==> src/rtl/exe_hazard_sched.sv <==
// exe_hazard_sched: EXE-stage pipeline scheduler for the 5-stage MIPS core.
// It decides each cycle whether IF/ID advance, stall or flush, and whether
// a bubble enters EXE. It sequences multi-cycle mult/div ops by holding EXE
// for MD_LAT cycles, and it produces registered operand-forwarding selects.
// Build option: define EXE_HS_FWD_EN to enable operand forwarding. Without
// it, every EXE/MEM data hazard stalls, and the forwarding selects stay 00.
module exe_hazard_sched #(
  parameter int MD_LAT = 32
) (
  input  logic       clk,
  input  logic       rst,
  input  logic [4:0] i_HS_idRs,
  input  logic [4:0] i_HS_idRt,
  input  logic       i_HS_idUseRs,
  input  logic       i_HS_idUseRt,
  input  logic       i_HS_exeRegWe,
  input  logic       i_HS_exeLoad,
  input  logic [4:0] i_HS_exeWRA,
  input  logic       i_HS_memRegWe,
  input  logic [4:0] i_HS_memWRA,
  input  logic       i_HS_exeMd,
  input  logic       i_HS_exeClr,
  output logic       o_HS_stall,
  output logic       o_HS_flushID,
  output logic       o_HS_bubbleEXE,
  output logic       o_HS_holdEXE,
  output logic       o_HS_bubbleMEM,
  output logic [1:0] o_HS_fwdA,
  output logic [1:0] o_HS_fwdB,
  output logic       o_HS_mdBusy
);

  typedef enum logic {RUN, MDWAIT} state_t;

  state_t     state_q, state_d;
  logic [7:0] cnt_q, cnt_d;
  logic       hz_exe_rs, hz_exe_rt, hz_mem_rs, hz_mem_rt;
  logic       hz_exe, hz_mem, data_stall;

  // Source/destination matches; register 0 never counts as a hazard
  always_comb begin
    hz_exe_rs = i_HS_idUseRs && (i_HS_idRs != 5'd0) && i_HS_exeRegWe && (i_HS_idRs == i_HS_exeWRA);
    hz_exe_rt = i_HS_idUseRt && (i_HS_idRt != 5'd0) && i_HS_exeRegWe && (i_HS_idRt == i_HS_exeWRA);
    hz_mem_rs = i_HS_idUseRs && (i_HS_idRs != 5'd0) && i_HS_memRegWe && (i_HS_idRs == i_HS_memWRA);
    hz_mem_rt = i_HS_idUseRt && (i_HS_idRt != 5'd0) && i_HS_memRegWe && (i_HS_idRt == i_HS_memWRA);
    hz_exe    = hz_exe_rs || hz_exe_rt;
    hz_mem    = hz_mem_rs || hz_mem_rt;
  end

`ifdef EXE_HS_FWD_EN
  // With forwarding only a load result arrives too late for the next op
  assign data_stall = i_HS_exeLoad && hz_exe;
`else
  // Without forwarding any pending write to a source stalls; a load is one case of it
  assign data_stall = hz_exe || hz_mem || (i_HS_exeLoad && hz_exe);
`endif

  // Next-state and pipeline control; everything stays low while in reset
  always_comb begin
    state_d        = state_q;
    cnt_d          = cnt_q;
    o_HS_stall     = 1'b0;
    o_HS_flushID   = 1'b0;
    o_HS_bubbleEXE = 1'b0;
    o_HS_holdEXE   = 1'b0;
    o_HS_bubbleMEM = 1'b0;
    o_HS_mdBusy    = 1'b0;
    if (!rst) begin
      case (state_q)
        RUN: begin
          if (i_HS_exeClr) begin
            o_HS_flushID   = 1'b1;
            o_HS_bubbleEXE = 1'b1;
          end else if (i_HS_exeMd) begin
            o_HS_stall     = 1'b1;
            o_HS_holdEXE   = 1'b1;
            o_HS_bubbleMEM = 1'b1;
            o_HS_mdBusy    = 1'b1;
            state_d        = MDWAIT;
            cnt_d          = 8'(MD_LAT - 2);
          end else if (data_stall) begin
            o_HS_stall     = 1'b1;
            o_HS_bubbleEXE = 1'b1;
          end
        end
        MDWAIT: begin
          o_HS_stall     = 1'b1;
          o_HS_holdEXE   = 1'b1;
          o_HS_bubbleMEM = 1'b1;
          o_HS_mdBusy    = 1'b1;
          if (cnt_q == 8'd0) begin
            state_d = RUN;
          end else begin
            cnt_d = cnt_q - 8'd1;
          end
        end
        default: state_d = RUN;
      endcase
    end
  end

  // State and md latency counter
  always_ff @(posedge clk) begin
    if (rst) begin
      state_q <= RUN;
      cnt_q   <= 8'd0;
    end else begin
      state_q <= state_d;
      cnt_q   <= cnt_d;
    end
  end

`ifdef EXE_HS_FWD_EN
  logic [1:0] fwd_a_q, fwd_a_d, fwd_b_q, fwd_b_d, sel_a, sel_b;

  // Forward selects follow the ID op into EXE; a bubble clears them, a hold keeps them
  always_comb begin
    sel_a   = hz_exe_rs ? 2'b01 : (hz_mem_rs ? 2'b10 : 2'b00);
    sel_b   = hz_exe_rt ? 2'b01 : (hz_mem_rt ? 2'b10 : 2'b00);
    fwd_a_d = fwd_a_q;
    fwd_b_d = fwd_b_q;
    if (o_HS_bubbleEXE) begin
      fwd_a_d = 2'b00;
      fwd_b_d = 2'b00;
    end else if (!o_HS_holdEXE) begin
      fwd_a_d = sel_a;
      fwd_b_d = sel_b;
    end
  end

  // Forward select registers
  always_ff @(posedge clk) begin
    if (rst) begin
      fwd_a_q <= 2'b00;
      fwd_b_q <= 2'b00;
    end else begin
      fwd_a_q <= fwd_a_d;
      fwd_b_q <= fwd_b_d;
    end
  end

  assign o_HS_fwdA = rst ? 2'b00 : fwd_a_q;
  assign o_HS_fwdB = rst ? 2'b00 : fwd_b_q;
`else
  assign o_HS_fwdA = 2'b00;
  assign o_HS_fwdB = 2'b00;
`endif

endmodule

==> config.mk <==
export PLATFORM = asap7
export DESIGN_NAME = exe_hazard_sched
export DESIGN_NICKNAME = d
export VERILOG_FILES = /design/src/rtl/exe_hazard_sched.sv
export SDC_FILE = /design/constraint.sdc
export NUM_CORES = 1
export LEC_CHECK = 0
export ABC_CLOCK_PERIOD_IN_PS = 230
export BUFFER_PORTS_ARGS = -buffer_cell BUFx2_ASAP7_75t_R
export CORE_UTILIZATION = 45
export CORNER = TC
export CTS_CLUSTER_SIZE = 20
export DETAILED_ROUTE_END_ITERATION = 7
export GPL_ROUTABILITY_DRIVEN = 0
export PLACE_DENSITY = 0.87
export SETUP_SLACK_MARGIN = 40.0
export SKIP_LAST_GASP = 1
export SLEW_MARGIN = 10
export SYNTH_ARGS = -nofsm -noshare
export SYNTH_HDL_FRONTEND = slang
export SYNTH_SLANG_ARGS = --single-unit
==> constraint.sdc <==
# times in ps, capacitances in fF
create_clock -name clk -period 230 [get_ports clk]
set_input_delay 0 -clock clk [delete_from_list [all_inputs] [get_ports clk]]
set_output_delay 0 -clock clk [all_outputs]
set_load 10 [all_outputs]
==> results.py, run 1 <==
metrics = {
    "floorplan": {
        "core_area_um2": 27.1,
        "num_io_pins": 39,
        "start_util_pct": 47.5,
        "rows": 19,
        "die_x_um": 7.35,
        "die-height_um": 7.35,
        "dieArea_um2": 54.0,
    },
    "layout": {
        "synthToLayoutAreaGrowth_pct": 49.5,
        "final_core_util_pct": 71.0,
        "n_antenna_cell": 0,
        "final_cell_area_um2": 19.3,
        "fin_nets": 176,
        "drive_above_1_share_pct": 65.8,
    },
    "sta": {
        "min_period_over_period_pct": 98.6,
        "max_freq_ghz": 4.41,
        "relSlewSlack_pct": 78.7,
        "rsz0062_at_grt": "yes",
        "finalSetupViolCount": 0,
        "skew_ps": 2.46,
        "period_minus_slack_ps": 227,
        "worst_slew_pin_slew_ps": 68.3,
        "hold_viol": 0,
        "drv_slew": 0,
    },
    "clock_tree": {
        "insertion_delay_ps": 39,
        "clockRootBuffer": "BUFx2",
        "cts_tree": "done",
        "path_clk_slew_ps": 19,
        "cts-buffers-inserted": 3,
        "cts_sinks": 9,
        "clockBufferDepth": 2,
        "htree_levels": 1,
    },
    "route": {
        "routed-wl-m4_um": 33,
        "vias": 1153,
        "drt-total-wl_um": 340,
        "wire_per_inst_um": 1.85,
        "postRouteAntennaNets": 0,
        "wl_m2_um": 105,
        "remaining_drc_errors": 0,
        "drt_first_pass_iters": 2,
        "drt_iter0_drc": 27,
        "wl_m3_um": 168,
        "avgViaCountPerCell": 6.27,
    },
    "setup_path": {
        "critPathBufInv": 1,
        "reg2regPathDepth": 5,
        "slowest_stage": "DFFHQNx1",
        "worstPathCellList": "AND5x2 > AND5x2 > NOR2x1 > AO221x2 > INVx2",
        "cp.required_ps": 258,
        "cp.depth": 5,
        "critPathKind": "flip-flop to flip-flop",
        "crit_top_cell": "AND5x2",
        "critPathTopFamily": "simple AND/OR/NAND/NOR gates",
        "cp-end-kind": "flip-flop",
        "worstPathArrival_ps": 255,
        "critPathMaxFanout": 4,
        "critPathMaxStageDelay_ps": 64,
        "r2r_slack_ps": 3,
        "critPathLaunchType": "flip-flop",
    },
    "synthesis": {
        "yosysUniqueCellTypes": 28,
        "yosys.area.top_type_share_pct": 26.1,
        "yosysWarnings": 1,
        "postSynth.asyncResetShare_pct": 0,
        "synth_ff_type": "DFFHQNx1",
        "synth_area_leaders": "XNOR2x2 26%, DFFHQNx1 20%, AND5x2 4.5%",
        "syn_area_um2": 12.9,
        "ys_seq_elements": 9,
        "synth_cells": 97,
        "syn_area_per_cell_um2": 0.133,
        "yosysSeqAreaShare_pct": 20.4,
        "synth_area_leader_cell": "XNOR2x2",
    },
    "place": {
        "placed_area_um2": 16.5,
        "io_buffers": 33,
        "hpwl_um": 248,
    },
    "worst_hold_path": {
        "min_path_cells": 3,
        "hold_class": "input pin to flip-flop",
    },
    "flow_run": {
        "maxCapViolations": 0,
    },
    "grt": {
        "track_usage_pct": 7.79,
        "grt_pass1_wl_um": 511,
        "grt_overflow": 0,
        "grt_max_degree": 10,
        "grt_pass1_vias": 1163,
    },
    "power_and_ir_drop": {
        "p_total_uw": 202,
        "max-vdd-ir-drop_mv": 7.23,
        "cellPowerDensity_nw_per_um2": 10500,
        "power.leakage_nw": 17.3,
    },
    "run_status": {
        "status": "finished, final reports clean",
    },
}
## per-layer routing
metal / vias up / track usage, % / part of all wire, %
M2: 600 / 14.0 / 31
M3: 85 / 16.7 / 49
M4: 30 / 1.45 / 9.7
M5: 0 / 5.84 / 9.7
M6: 0 / 0 / 0
M7: - / 0 / 0
M1: 438 / - / -
## worst min-delay path, cell delays in order
cell	delay, ps
BUFx2	13
BUFx2	25
AOI221x1	16
## cell families (layout without fill, tap and decap cells)
group | count (synthesis) | in the layout | synth area share, %
AOI/OAI and AO/OA | 18 | 18 | 17.0
xor gates and xnor gates | 23 | 23 | 28.6
other | 1 | 4 | 0.339
and+or+nand+nor | 30 | 30 | 25.9
buffers and inverters | 16 | 62 | 7.81
DFF | 9 | 9 | 20.4
## layout make-up
type | instances | area, µm²
well taps | 38 | 1.11
tie cells | 4 | 0.175
fillers | 121 | 7.87
repair buffers | 49 | 5.00
inverters | 9 | 0.423
multi-input cells | 71 | 9.65
clock buffers | 4 | 0.292
flip-flops and latches | 9 | 2.62
## per-stage QoR
step                setup slack (ps)  hold slack (ps)  setup TNS, ps  cells
floorplan                      -2.61            -1.89          -4.80    100
detailed placement            -0.647             31.5         -0.647    170
finish                          3.16             1.70              0    184
CTS                             11.2             2.26              0    180
global placement                3.54             27.8              0    170
global route                 -0.0804             1.57        -0.0804    184
## final timing paths
check | startpoint | endpoint
worst max-delay path | cnt_q[1] | cnt_q[2]
worst min-delay path | rst | cnt_q[1]
worst max register to register | cnt_q[1] | cnt_q[2]
worst min register to register | cnt_q[7] | cnt_q[7]
## Yosys cell counts, types with 3 or more instances
library cell  count
AND2x2            3
BUFx2             6
NOR2x1            4
OA21x2            4
OR3x1             5
INVx1             7
AND3x1            4
AND5x1            5
XNOR2x2          21
DFFHQNx1          9
## power breakdown
part	internal [mW]	leakage, nW	switching, mW
Combinational	0.0620	15.0	0.0497
Sequential	0.0525	2.02	0.00373
Clock	0.0176	0.273	0.0168
## state kept, by name, summed over array words and instances (netlist names)
signal,count
cnt_q,8
state_q,1
## cells in the final DEF, fill, tap and decap left out, types with 2 or more instances in the layout
| master | Yosys | routed |
|---|---|---|
| XOR2x2 | 2 | 2 |
| OR3x1 | 5 | 4 |
| NAND2x1 | 2 | 2 |
| DFFHQNx1 | 9 | 9 |
| AND4x1 | 2 | 2 |
| XNOR2x2 | 21 | 21 |
| AND2x2 | 3 | 2 |
| INVx1 | 7 | 7 |
| INVx2 | 2 | 2 |
| TIELOx1 | 1 | 4 |
| BUFx12f | 0 | 3 |
| OA21x2 | 4 | 4 |
| NOR2x1 | 4 | 4 |
| BUFx4f | 0 | 2 |
| OA211x2 | 2 | 2 |
| AO221x2 | 2 | 2 |
| AO22x1 | 2 | 2 |
| BUFx2 | 6 | 23 |
| BUFx6f | 1 | 7 |
| AND5x2 | 2 | 4 |
| AO32x1 | 2 | 2 |
| AND5x1 | 5 | 3 |
| OAI21x1 | 2 | 2 |
| AND3x1 | 4 | 4 |
| BUFx3 | 0 | 18 |
## timing repair
| action | 4_1_cts | 5_1_grt |
|---|---|---|
| endpoints found under the setup margin | 14 | 15 |
| pin swaps | 6 | 9 |
| gates resized for setup | 20 | 18 |
| setup buffers | 5 | 4 |
| hold endpoints to repair | 5 | 0 |
| hold buffers | 1 | 0 |
Note: power is estimated with default switching activity, not from simulation.
==> run 2: changes to the inputs <==
--- a/config.mk
+++ b/config.mk
@@ -5,9 +5,10 @@
 export SDC_FILE = /design/constraint.sdc
 export NUM_CORES = 1
 export LEC_CHECK = 0
+export ABC_AREA = 1
 export ABC_CLOCK_PERIOD_IN_PS = 230
 export BUFFER_PORTS_ARGS = -buffer_cell BUFx2_ASAP7_75t_R
-export CORE_UTILIZATION = 45
+export CORE_UTILIZATION = 47
 export CORNER = TC
 export CTS_CLUSTER_SIZE = 20
 export DETAILED_ROUTE_END_ITERATION = 7
==> run 2 against run 1 <==
Effect of this change: critical path depth grew 2; sequential share of layout area shrank 1.6 points; worst setup slack gained 7.4 ps; via count grew 0.69%; die area grew 16%; flip-flop and latch count is the same; synthesized cell count grew 36%; non-clock buffer count is the same; power grew 9.4%.
==> results.py, run 2 <==
metrics = {
    "sta": {
        "relSlewSlack_pct": 82.7,
        "max_freq_ghz": 4.56,
        "final.setup.tns_ps": 0,
        "rsz0062_at_grt": "yes",
        "hold_viol": 0,
        "period_minus_slack_ps": 219,
        "fin_hold_ws_ps": 2.80,
        "finalSetupViolCount": 0,
        "worst_slew_pin_slew_ps": 55.4,
        "drv_slew": 0,
        "skew_ps": 2.14,
        "min_period_over_period_pct": 95.4,
    },
    "synthesis": {
        "yosysWarnings": 1,
        "postSynth.asyncResetShare_pct": 0,
        "synth_simple_gate_area_share_pct": 35.0,
        "syn_area_per_cell_um2": 0.124,
        "yosysUniqueCellTypes": 27,
        "synth_cells": 132,
        "synthAdderAreaFrac_pct": 0,
        "synthTopCellsByCount": "17 x NAND2x1, 14 x AOI21x1, 12 x XOR2x2",
        "yosys.area.top_type_share_pct": 16.0,
        "synth_comb_area_leader": "simple AND/OR/NAND/NOR gates",
        "synth_ff_type": "DFFHQNx1",
        "synth_compound_area_share_pct": 15.9,
        "yosysSeqAreaShare_pct": 16.0,
        "ys_seq_elements": 9,
        "synth_area_leaders": "DFFHQNx1 16%, XOR2x2 12%, XNOR2x2 11%",
        "synth_xor_area_share_pct": 22.5,
        "post-synth-top-count-cell": "NAND2x1",
        "syn_area_um2": 16.4,
        "synth_area_leader_cell": "DFFHQNx1",
    },
    "setup_path": {
        "critPathMaxStageDelay_ps": 68,
        "critPathLaunchType": "flip-flop",
        "slowest_stage": "DFFHQNx1",
        "crit_top_cell": "AOI21x1",
        "cp-end-kind": "flip-flop",
        "critPathMaxFanout": 3,
        "critPathKind": "flip-flop to flip-flop",
        "cp.required_ps": 259,
        "reg2regPathDepth": 7,
        "worstPathArrival_ps": 248,
        "worstPathCellList": "NAND2x2 > NOR3x2 > NAND3x2 > NOR2x2 > AOI21x1 > INVx2 > AOI21x1",
    },
    "place": {
        "placed_area_um2": 19.7,
        "io_buffers": 33,
        "placed_cells": 205,
        "hpwl_um": 264,
    },
    "layout": {
        "instances_no_fill": 221,
        "largest_reg_flops": 8,
        "top_regs": "cnt_q x8, state_q x1",
        "mostFrequentLayoutCells": "32 x BUFx2, 17 x NAND2x1, 14 x AOI21x1, 14 x BUFx3, 12 x XOR2x2",
        "fin_nets": 209,
        "layout_commonest_cell": "BUFx2",
        "largest_register": "cnt_q",
        "drive_above_1_share_pct": 52.0,
        "n_antenna_cell": 0,
        "final_cell_area_um2": 21.9,
        "synthToLayoutAreaGrowth_pct": 33.6,
    },
    "power_and_ir_drop": {
        "power.leakage_nw": 18.3,
        "combinationalPowerShare_pct": 58.3,
        "p_clk_share_pct": 15.6,
        "p_sw_share_pct": 40.1,
        "p_total_uw": 221,
        "power.switching_uw": 88.8,
        "internal_power_uw": 133,
        "p_seq_share_pct": 26.1,
        "cellPowerDensity_nw_per_um2": 10100,
        "max-vdd-ir-drop_mv": 8.41,
    },
    "floorplan": {
        "rows": 21,
        "dieArea_um2": 62.4,
        "start_util_pct": 49.5,
        "core_area_um2": 33.1,
        "num_io_pins": 39,
        "die_x_um": 7.90,
        "die-height_um": 7.90,
    },
    "grt": {
        "grt_util_m2_pct": 11.7,
        "grt_max_degree": 11,
        "grt_pass1_wl_um": 525,
        "track_usage_pct": 6.63,
        "grt_overflow": 0,
        "use_m4_pct": 3.03,
        "use_m3_pct": 14.1,
        "top_usage_layer": "M3",
        "grt_pass1_vias": 1280,
    },
    "worst_hold_path": {
        "min_path_cells": 3,
        "hold_class": "input pin to flip-flop",
    },
    "clock_tree": {
        "cts_tree": "done",
        "htree_levels": 1,
        "insertion_delay_ps": 39,
        "cts-buffers-inserted": 3,
        "clockBufferDepth": 2,
        "clockRootBuffer": "BUFx2",
        "cts_sinks": 9,
        "path_clk_slew_ps": 19,
    },
    "route": {
        "vias": 1161,
        "wire_per_inst_um": 1.37,
        "avgViaCountPerCell": 5.25,
        "drt_first_pass_iters": 2,
        "drt-total-wl_um": 302,
        "remaining_drc_errors": 0,
        "postRouteAntennaNets": 0,
        "drt_iter0_drc": 6,
    },
    "run_status": {
        "status": "finished, final reports clean",
    },
    "flow_run": {
        "maxCapViolations": 0,
    },
}
run 2: kinds of logic after synthesis:
group,count (synthesis)
buf+inv,26
simple gates,50
xor+xnor,23
flops,9
compound gates,23
other cells,1
run 2: timing repair:
item                                   4_1_cts  5_1_grt
endpoints found under the hold margin        3        0
setup endpoints to repair                   15       15
pin swaps                                    7        4
resized for setup                           16        7
hold buffers                                 1        0
setup buffers                                6        5
run 2: per-layer routing:
layer  routed length, µm  vias up
M7                     0        -
M6                     0        0
M5                    19        0
M4                    30       19
M3                   153       61
M2                    98      586
M1                     -      495
run 2: worst paths after layout:
kind,from,endpoint,slack (ps)
hold / removal,rst,cnt_q[6],3
setup reg to reg,cnt_q[1],cnt_q[2],11
setup / recovery,cnt_q[1],cnt_q[2],11
hold reg to reg,cnt_q[7],cnt_q[7],50
run 2: power by group through the flow:
stage | Sequential [mW] | Combinational, mW | Clock [mW]
6_report | 0.0577 | 0.129 | 0.0346
5_1_grt | 0.0579 | 0.134 | 0.0373
4_1_cts | 0.0579 | 0.121 | 0.0350
3_5_place_dp | 0.0596 | 0.111 | 0
3_3_place_gp | 0.0594 | 0.109 | 0
2_1_floorplan | 0.0587 | 0.0934 | 0
run 2: area by class of cell:
cell class / count / area, µm²
Sequential cell: 9 / 2.62
Fill cell: 171 / 11.2
Inverter: 17 / 0.904
Tap cell: 42 / 1.22
Timing Repair Buffer: 49 / 4.64
Clock buffer: 4 / 0.292
Tie cell: 4 / 0.175
Multi-Input combinational cell: 96 / 12.0
run 2: critical path: cells and delay by family, from the launching register on:
kind,cells,cell delay (ps)
AOI/OAI and AO/OA,2,35
buffers and inverters,1,16
DFF,1,68
and+or+nand+nor,4,88
run 2: metrics by stage:
step	setup WS [ps]	utilization, %
floorplan	13.3	-
global placement	9.22	59.6
detailed placement	5.69	59.6
CTS	9.84	63.4
global route	3.12	66.1
finish	10.5	66.1
==> run 3: changes to the inputs <==
--- a/config.mk
+++ b/config.mk
@@ -8,12 +8,14 @@
 export ABC_AREA = 1
 export ABC_CLOCK_PERIOD_IN_PS = 230
 export BUFFER_PORTS_ARGS = -buffer_cell BUFx2_ASAP7_75t_R
-export CORE_UTILIZATION = 47
+export CELL_PAD_IN_SITES_DETAIL_PLACEMENT = 1
+export CELL_PAD_IN_SITES_GLOBAL_PLACEMENT = 1
+export CORE_UTILIZATION = 36
 export CORNER = TC
 export CTS_CLUSTER_SIZE = 20
 export DETAILED_ROUTE_END_ITERATION = 7
 export GPL_ROUTABILITY_DRIVEN = 0
-export PLACE_DENSITY = 0.87
+export PLACE_DENSITY = 0.88
 export SETUP_SLACK_MARGIN = 40.0
 export SKIP_LAST_GASP = 1
 export SLEW_MARGIN = 10
==> run 3 against run 2 <==
Effect of this change: die area up 22%; sequential power barely moved; critical path depth is the same; final cell count is 2.7% higher; routed wire length grew 19%; flip-flop and latch count stayed put; global-route usage is 0.67 points lower; register-to-register slack worse by 7 ps; count of clock-buffer cells in the layout unchanged; non-clock buffer count stayed put; largest power group unchanged.
==> results.py, run 3 (same netlist as run 2, synthesis figures left out) <==
metrics = {
    "run_status": {
        "status": "finished, final reports clean",
    },
    "flow_run": {
        "maxCapViolations": 0,
    },
    "setup_path": {
        "r2r_slack_ps": 3,
        "cp.required_ps": 257,
        "reg2regPathDepth": 7,
        "slowest_stage": "DFFHQNx1",
        "cp-end-kind": "flip-flop",
        "critPathTopFamily": "simple AND/OR/NAND/NOR gates",
        "critPathMaxFanout": 3,
        "rr_startpoint": "cnt_q[1]",
        "critPathKind": "flip-flop to flip-flop",
        "worstPathCellList": "NAND2x2 > NOR3x2 > NAND3x2 > NOR2x2 > AOI21x1 > INVx2 > AOI21x1",
        "startpoint": "cnt_q[1]",
        "critPathBufInv": 1,
        "critPathLaunchType": "flip-flop",
        "timing.rr.end": "cnt_q[3]",
        "worstPathArrival_ps": 253,
        "critPathMaxStageDelay_ps": 68,
        "crit_top_cell": "AOI21x1",
    },
    "grt": {
        "track_usage_pct": 5.96,
        "grt_pass1_vias": 1296,
        "grt_overflow": 0,
        "grt_pass1_wl_um": 585,
        "grt_max_degree": 11,
    },
    "place": {
        "hpwl_um": 293,
        "placed_area_um2": 19.8,
        "io_buffers": 33,
        "post-place-ws_ps": 0.798,
    },
    "layout": {
        "fin_nets": 209,
        "synthToLayoutAreaGrowth_pct": 33.9,
        "final_cell_area_um2": 21.9,
        "largest_register": "cnt_q",
        "top_regs": "cnt_q x8, state_q x1",
        "register_area_um2": 2.62,
        "largest_reg_flops": 8,
        "drive_above_1_share_pct": 52.0,
        "mostFrequentLayoutCells": "32 x BUFx2, 17 x NAND2x1, 14 x AOI21x1, 14 x BUFx3, 12 x XOR2x2",
        "fill_cells": 313,
        "multi_input_area_um2": 12.0,
        "final_core_util_pct": 50.5,
        "layout_commonest_cell": "BUFx2",
        "n_antenna_cell": 0,
    },
    "route": {
        "wl_m2_um": 121,
        "postRouteAntennaNets": 0,
        "avgViaCountPerCell": 5.26,
        "drt-total-wl_um": 360,
        "routed-wl-m4_um": 25,
        "drt_iter0_drc": 0,
        "vias": 1194,
        "wl_m3_um": 204,
        "wire_per_inst_um": 1.59,
        "top_layer_used": "M5",
        "remaining_drc_errors": 0,
        "drt_first_pass_iters": 1,
    },
    "power_and_ir_drop": {
        "combinationalPowerShare_pct": 58.6,
        "max-vdd-ir-drop_mv": 1.84,
        "p_total_uw": 224,
        "p_seq_share_pct": 25.8,
        "cellPowerDensity_nw_per_um2": 10200,
        "internal_power_uw": 133,
        "power.switching_uw": 90.6,
        "p_sw_share_pct": 40.5,
        "p_clk_share_pct": 15.6,
        "power.leakage_nw": 18.0,
    },
    "floorplan": {
        "num_io_pins": 39,
        "die-height_um": 8.74,
        "rows": 24,
        "core_area_um2": 43.4,
        "die_x_um": 8.74,
        "start_util_pct": 37.7,
        "dieArea_um2": 76.4,
    },
    "clock_tree": {
        "clockBufferDepth": 2,
        "path_clk_slew_ps": 19,
        "insertion_delay_ps": 39,
        "clockRootBuffer": "BUFx2",
        "cts_tree": "done",
        "cts-buffers-inserted": 3,
        "cts_sinks": 9,
        "htree_levels": 1,
    },
    "worst_hold_path": {
        "worstHoldEndpoint": "cnt_q[5]",
        "min_path_cells": 3,
        "hold_class": "input pin to flip-flop",
        "hp-start": "rst",
    },
    "sta": {
        "drv_slew": 0,
        "worst_slew_pin_slew_ps": 53.6,
        "fin_ws_ps": 3.46,
        "final.setup.tns_ps": 0,
        "min_period_over_period_pct": 98.5,
        "rsz0062_at_grt": "yes",
        "period_minus_slack_ps": 227,
        "max_freq_ghz": 4.41,
        "skew_ps": 2.13,
        "hold_viol": 0,
        "finalSetupViolCount": 0,
        "relSlewSlack_pct": 83.2,
    },
}
==> run 3: cell types whose count changed in the layout (fill, tap and decap cells not counted) <==
| cell | before | now |
|---|---|---|
| BUFx6f | 4 | 5 |
| BUFx12f | 3 | 2 |
==> run 3: how the worst max path moves through the flow <==
stage | endpoint | depth (start not counted)
floorplan | cnt_q[2] | 7
global placement | cnt_q[6] | 7
detailed placement | cnt_q[2] | 7
CTS | cnt_q[4] | 7
global route | cnt_q[3] | 7
finish | cnt_q[3] | 7
==> run 3: power groups by stage <==
stage               Clock, mW  Combinational, mW  Sequential, mW
floorplan                   0             0.0934          0.0587
CTS                    0.0345              0.126          0.0577
finish                 0.0348              0.131          0.0578
detailed placement          0              0.111          0.0596
global route           0.0364              0.136          0.0581
global placement            0              0.109          0.0595
==> run 3: cell type report <==
cell class | count | share of cell area [%]
Clock buffer | 4 | 1.33
Sequential cell | 9 | 12.0
Inverter | 17 | 4.12
Multi-Input combinational cell | 96 | 54.8
Tie cell | 4 | 0.798
Timing Repair Buffer | 49 | 20.6
Tap cell | 48 | 6.38
==> run 3: timing repair <==
action                                  CTS  global route
hold buffers                              1             0
pin swaps                                 7             6
resized for setup                        16             5
endpoints found under the hold margin     3             0
setup buffers                            10             2
endpoints found under the setup margin   15            15
==> run 3: stage by stage <==
| step | hold WS [ps] | instances |
|---|---|---|
| finish | 4.96 | 227 |
| global route | 5.96 | 227 |
| CTS | 3.09 | 225 |
| detailed placement | 32.4 | 210 |
| global placement | 31.9 | 210 |
| floorplan | 21.3 | 135 |
==> run 3: worst min-delay path, stage by stage <==
cell     delay, ps
BUFx2           14
BUFx2           30
AOI21x1         13
==> run 3: layer usage <==
metal	global-route usage, %	vias up
M5	1.07	0
M7	0	-
M2	9.97	636
M4	2.63	18
M1	-	495
M6	0	0
M3	14.7	45
